`config.mk`:
```
export PLATFORM = asap7
export DESIGN_NAME = move_register_fifo
export DESIGN_NICKNAME = d
export VERILOG_FILES = /design/src/rtl/move_register_fifo.sv
export SDC_FILE = /design/constraint.sdc
export NUM_CORES = 1
export LEC_CHECK = 0
export BUFFER_PORTS_ARGS = -buffer_cell BUFx2_ASAP7_75t_R
export CAP_MARGIN = 10
export CORE_UTILIZATION = 53
export CORNER = TC
export DETAILED_ROUTE_END_ITERATION = 8
export PLACE_DENSITY = 0.83
export SYNTH_ARGS = -nofsm -noshare
export SYNTH_HDL_FRONTEND = slang
export SYNTH_SLANG_ARGS = --single-unit
```
`constraint.sdc`:
```
# times in ps, capacitances in fF
create_clock -name clk -period 793 [get_ports clk]
set_input_delay 118.95 -clock clk [delete_from_list [all_inputs] [get_ports clk]]
set_output_delay 118.95 -clock clk [all_outputs]
set_load 10 [all_outputs]
```
`src/rtl/move_register_fifo.sv`:
```
// Registered move-entry stage for vanishing-piece tic-tac-toe.
// Owns the board, turn bit and per-player age queues.
module move_register_fifo #(
  parameter int CELLS      = 9,
  parameter int IDX_W      = 4,
  parameter int MAX_PIECES = 3,
  parameter int CNT_W      = 4
) (
  input  logic                 clk,
  input  logic                 rst,
  input  logic                 clear,
  input  logic                 freeze,
  input  logic                 key_valid,
  input  logic [IDX_W-1:0]     key_idx,
  output logic [2*CELLS-1:0]   board,
  output logic                 whos_turn,
  output logic                 move_ok,
  output logic                 move_err,
  output logic                 removed_valid,
  output logic [IDX_W-1:0]     removed_idx,
  output logic [CNT_W-1:0]     count_x,
  output logic [CNT_W-1:0]     count_o
);

  localparam int QD = (MAX_PIECES > 0) ? MAX_PIECES : 1;
  localparam int PW = (QD > 1) ? $clog2(QD) : 1;

  logic [1:0]       cell_q [CELLS];
  logic [1:0]       cell_d [CELLS];
  logic             turn_q, turn_d;
  logic             ok_q, ok_d;
  logic             err_q, err_d;
  logic             rv_q, rv_d;
  logic [IDX_W-1:0] ridx_q, ridx_d;
  logic [IDX_W-1:0] fifo_q [2][QD];
  logic [IDX_W-1:0] fifo_d [2][QD];
  logic [PW-1:0]    head_q [2];
  logic [PW-1:0]    head_d [2];
  logic [PW-1:0]    tail_q [2];
  logic [PW-1:0]    tail_d [2];
  logic [CNT_W-1:0] cnt_q [2];
  logic [CNT_W-1:0] cnt_d [2];

  logic             in_range;
  logic             occupied;
  logic             mover;
  logic [1:0]       mark;
  logic             full;
  logic [IDX_W-1:0] oldest;
  logic             do_clear;
  logic             do_rej;
  logic             do_acc;

  function automatic logic [PW-1:0] ptr_inc(input logic [PW-1:0] p);
    return (p == PW'(QD - 1)) ? '0 : p + 1'b1;
  endfunction

  always_comb begin
    in_range = {1'b0, key_idx} < (IDX_W + 1)'(CELLS);
    occupied = 1'b0;
    for (int i = 0; i < CELLS; i++) begin
      if (key_idx == IDX_W'(i) && cell_q[i] != 2'b00)
        occupied = 1'b1;
    end
    mover  = turn_q;
    mark   = turn_q ? 2'b01 : 2'b10;
    full   = (MAX_PIECES > 0) &&
             (cnt_q[mover] == CNT_W'(MAX_PIECES));
    oldest = fifo_q[mover][head_q[mover]];
    do_clear = clear;
    do_rej = !clear && key_valid &&
             (freeze || !in_range || occupied);
    do_acc = !clear && key_valid &&
             !freeze && in_range && !occupied;
  end

  always_comb begin
    cell_d = cell_q;
    turn_d = turn_q;
    ok_d   = 1'b0;
    err_d  = 1'b0;
    rv_d   = 1'b0;
    ridx_d = ridx_q;
    fifo_d = fifo_q;
    head_d = head_q;
    tail_d = tail_q;
    cnt_d  = cnt_q;
    unique case (1'b1)
      do_clear: begin
        for (int i = 0; i < CELLS; i++) cell_d[i] = 2'b00;
        turn_d = 1'b0;
        ridx_d = '0;
        for (int p = 0; p < 2; p++) begin
          head_d[p] = '0;
          tail_d[p] = '0;
          cnt_d[p]  = '0;
        end
      end
      do_rej: begin
        err_d = 1'b1;
      end
      do_acc: begin
        ok_d   = 1'b1;
        turn_d = ~turn_q;
        // the vanished cell is occupied, so it never equals key_idx
        for (int i = 0; i < CELLS; i++) begin
          if (full && oldest == IDX_W'(i))
            cell_d[i] = 2'b00;
          if (key_idx == IDX_W'(i))
            cell_d[i] = mark;
        end
        if (MAX_PIECES > 0) begin
          fifo_d[mover][tail_q[mover]] = key_idx;
          tail_d[mover] = ptr_inc(tail_q[mover]);
          if (full) begin
            head_d[mover] = ptr_inc(head_q[mover]);
            rv_d   = 1'b1;
            ridx_d = oldest;
          end else begin
            cnt_d[mover] = cnt_q[mover] + 1'b1;
          end
        end else if (cnt_q[mover] < CNT_W'(CELLS)) begin
          cnt_d[mover] = cnt_q[mover] + 1'b1;
        end
      end
      default: begin
      end
    endcase
  end

  always_ff @(posedge clk or negedge rst) begin
    if (!rst) begin
      for (int i = 0; i < CELLS; i++) cell_q[i] <= 2'b00;
      turn_q <= 1'b0;
      ok_q   <= 1'b0;
      err_q  <= 1'b0;
      rv_q   <= 1'b0;
      ridx_q <= '0;
      for (int p = 0; p < 2; p++) begin
        head_q[p] <= '0;
        tail_q[p] <= '0;
        cnt_q[p]  <= '0;
        for (int j = 0; j < QD; j++) fifo_q[p][j] <= '0;
      end
    end else begin
      cell_q <= cell_d;
      turn_q <= turn_d;
      ok_q   <= ok_d;
      err_q  <= err_d;
      rv_q   <= rv_d;
      ridx_q <= ridx_d;
      fifo_q <= fifo_d;
      head_q <= head_d;
      tail_q <= tail_d;
      cnt_q  <= cnt_d;
    end
  end

  always_comb begin
    board = '0;
    for (int i = 0; i < CELLS; i++)
      board[2*i +: 2] = cell_q[i];
  end

  assign whos_turn     = turn_q;
  assign move_ok       = ok_q;
  assign move_err      = err_q;
  assign removed_valid = rv_q;
  assign removed_idx   = ridx_q;
  assign count_x       = cnt_q[0];
  assign count_o       = cnt_q[1];

endmodule

```
==> flow_metrics.py <==
metrics = {
    "cells_and_area": {
        "postLayoutCellArea_um2": 62.7,
        "drive_gt1_frac": 0.221,
        "n_antenna_cell": 0,
        "nets": 498,
        "final-seq-area_um2": 25.0,
        "area_growth_pct": 12.3,
        "multiInputGateArea_um2": 25.5,
        "fillers": 518,
    },
    "grt": {
        "grt-ovfl-total": 0,
        "grt_max_degree": 67,
        "grt_usage": 0.0959,
        "grt_pass1_wl_um": 1860,
        "grt_pass1_vias": 3690,
    },
    "hold_path": {
        "hold_path_class": "reg2reg",
    },
    "routing": {
        "drc_errors": 0,
        "wl_per_cell_um": 2.03,
        "initialDrtViolationCount": 138,
        "ant_nets": 0,
        "via_per_inst": 7.25,
        "via_count": 4116,
        "firstDrtPassIters": 6,
        "wl_um": 1150,
    },
    "floorplan": {
        "rows": 37,
        "die_w_um": 12.3,
        "fp.coreArea_um2": 102,
        "dieArea_um2": 150,
        "io-pin-count": 43,
        "die_h_um": 12.3,
        "start_util": 0.548,
    },
    "synth": {
        "ys.flop_type": "DFFASRHQNx1",
        "syn_area_per_cell_um2": 0.141,
        "synth.distinct_cells": 34,
        "yosys.area.top_type": "DFFASRHQNx1",
        "async_flop_share": 1.00,
        "syn_inst": 395,
        "ys_seq_elements": 66,
        "yosys-top-cells-area": "DFFASRHQNx1 45%, AO21x1 6.6%, OAI22x1 5.2%, NOR2x1 4.9%, INVx1 3.9%",
        "synth_commonest_cells": "66 x DFFASRHQNx1, 50 x INVx1, 42 x AO21x1",
        "synth.most_common_cell": "DFFASRHQNx1",
        "ys_warn_count": 1,
        "ys_seq_area_frac": 0.448,
        "synthDominantCellAreaShare": 0.448,
        "syn_area_um2": 55.8,
    },
    "sta": {
        "rsz0062_at_grt": "no",
        "period_share": 0.538,
        "hold_violations": 0,
        "fmax_mhz": 2340,
        "finalSetupViolations": 0,
        "slew_headroom": 0.380,
        "tightest_slew_ps": 198,
        "fin_crit_ps": 427,
        "finClkSkew_ps": 7.12,
        "slew_violations": 0,
        "tns_ps": 0,
    },
    "clock_tree": {
        "postCtsSetupRepairBufs": 0,
        "cts.sinks": 66,
        "clk-insertion-delay-late_ps": 65,
        "cts-resized-gates": 0,
        "cts_tree": "built",
        "clock-root-buffer": "BUFx2",
        "cts_buffers": 9,
        "clkTransAtPathRegs_ps": 32,
        "cts-hold-fix-buffers": 0,
        "cts-htree-levels": 3,
        "clk_path_buf_depth": 2,
    },
    "setup_path": {
        "crit_type": "in2reg",
        "startpoint_type": "input pin",
        "required_ps": 850,
        "cp-end-kind": "register",
        "worstPathArrival_ps": 484,
        "worstPathMaxFanout": 24,
    },
    "job": {
        "drv_cap": 0,
    },
    "placed_design": {
        "postPlaceCellArea_um2": 61.2,
        "hpwlAfterDp_um": 833,
        "place.port_buffers": 42,
        "gp_congestion": 0.542,
    },
    "pwr": {
        "peakVddDrop_mv": 0.992,
        "p_leak_nw": 44.4,
        "powerDensity_nw_per_um2": 3080,
    },
    "run_status": {
        "status": "finished, final reports clean",
    },
}
layer usage:
layer	track usage	vias up	routed length [um]
M7	0	-	0
M6	0	0	0
M5	0.0308	0	33
M4	0.0221	36	161
M3	0.188	356	571
M2	0.230	2223	385
M1	-	1501	-
state kept, by name, indices dropped and copies added (netlist names):
name and cells:
move_ok 1, count_x 4, removed_idx 4, fifo_q 24, count_o 4, removed_valid 1, whos_turn 1, move_err 1
head_q 4, tail_q 4, board 18
layout by cell type, fill, tap and decap left out, drive strengths merged, types with 5 or more instances in the layout:
| cell | Yosys | routed |
|---|---|---|
| NOR2 | 31 | 31 |
| AND2 | 16 | 16 |
| AND4 | 8 | 8 |
| AO21 | 46 | 46 |
| AOI21 | 5 | 5 |
| AND3 | 14 | 14 |
| OR4 | 14 | 14 |
| NAND2 | 24 | 24 |
| DFFASRHQN | 66 | 66 |
| INV | 52 | 55 |
| AO32 | 9 | 9 |
| OR5 | 9 | 9 |
| OAI22 | 20 | 20 |
| BUF | 26 | 57 |
| TIEHI | 1 | 66 |
| AND5 | 6 | 6 |
| OR3 | 17 | 17 |
| OA21 | 17 | 17 |
| OAI21 | 6 | 6 |
path summary, 6_finish.rpt:
path	to	start	slack (ps)	cells after the start
max in group asynchronous	fifo_q[15]	rst	646	2
worst max register to register	board[0]	board[8]	393	8
min in group asynchronous	board[3]	rst	99	2
worst max-delay path	board[0]	key_idx[0]	366	9
worst min-delay path	board[2]	board[2]	59	1
worst min register to register	board[2]	board[2]	59	1
final cells by class:
type,instances,share of cell area
Multi-Input combinational cell,250,0.407
Sequential cell,66,0.399
Timing Repair Buffer,44,0.0516
Tie cell,66,0.0460
Inverter,52,0.0372
Tap cell,74,0.0344
Clock buffer,13,0.0209
Clock inverter,3,0.00372
logic make-up (layout without fill, tap and decap cells):
kind of cell / after synthesis / count (layout) / synth area share
AOI/OAI and AO/OA: 107 / 107 / 0.209
buffers and inverters: 78 / 112 / 0.0937
DFF: 66 / 66 / 0.448
other: 1 / 66 / 0.000783
and+or+nand+nor: 143 / 143 / 0.248
power breakdown:
group / switching (mW) / total, mW / internal (mW)
clock network: 0.0351 / 0.0640 / 0.0288
registers: 0.00571 / 0.0822 / 0.0765
logic: 0.0292 / 0.0468 / 0.0176
worst max-delay path: stages:
cell and delay (ps):
BUFx2 37, OR4x1 59, AO21x1 33, AND5x2 34, NAND2x2 42, INVx4 44
NAND2x2 56, OAI22x1 25, AO21x1 27
per-stage QoR:
step	instances	total power [mW]	hold slack, ps	util	worst slack (ps)
finish	568	0.193	58.9	0.615	366
global route	568	0.199	61.4	0.615	365
CTS	568	0.193	58.9	0.615	376
detailed placement	552	0.131	60.5	0.600	309
global placement	552	0.130	59.9	0.600	315
floorplan	460	0.124	57.8	-	414
No activity file was read; power rests on OpenSTA's default activity.
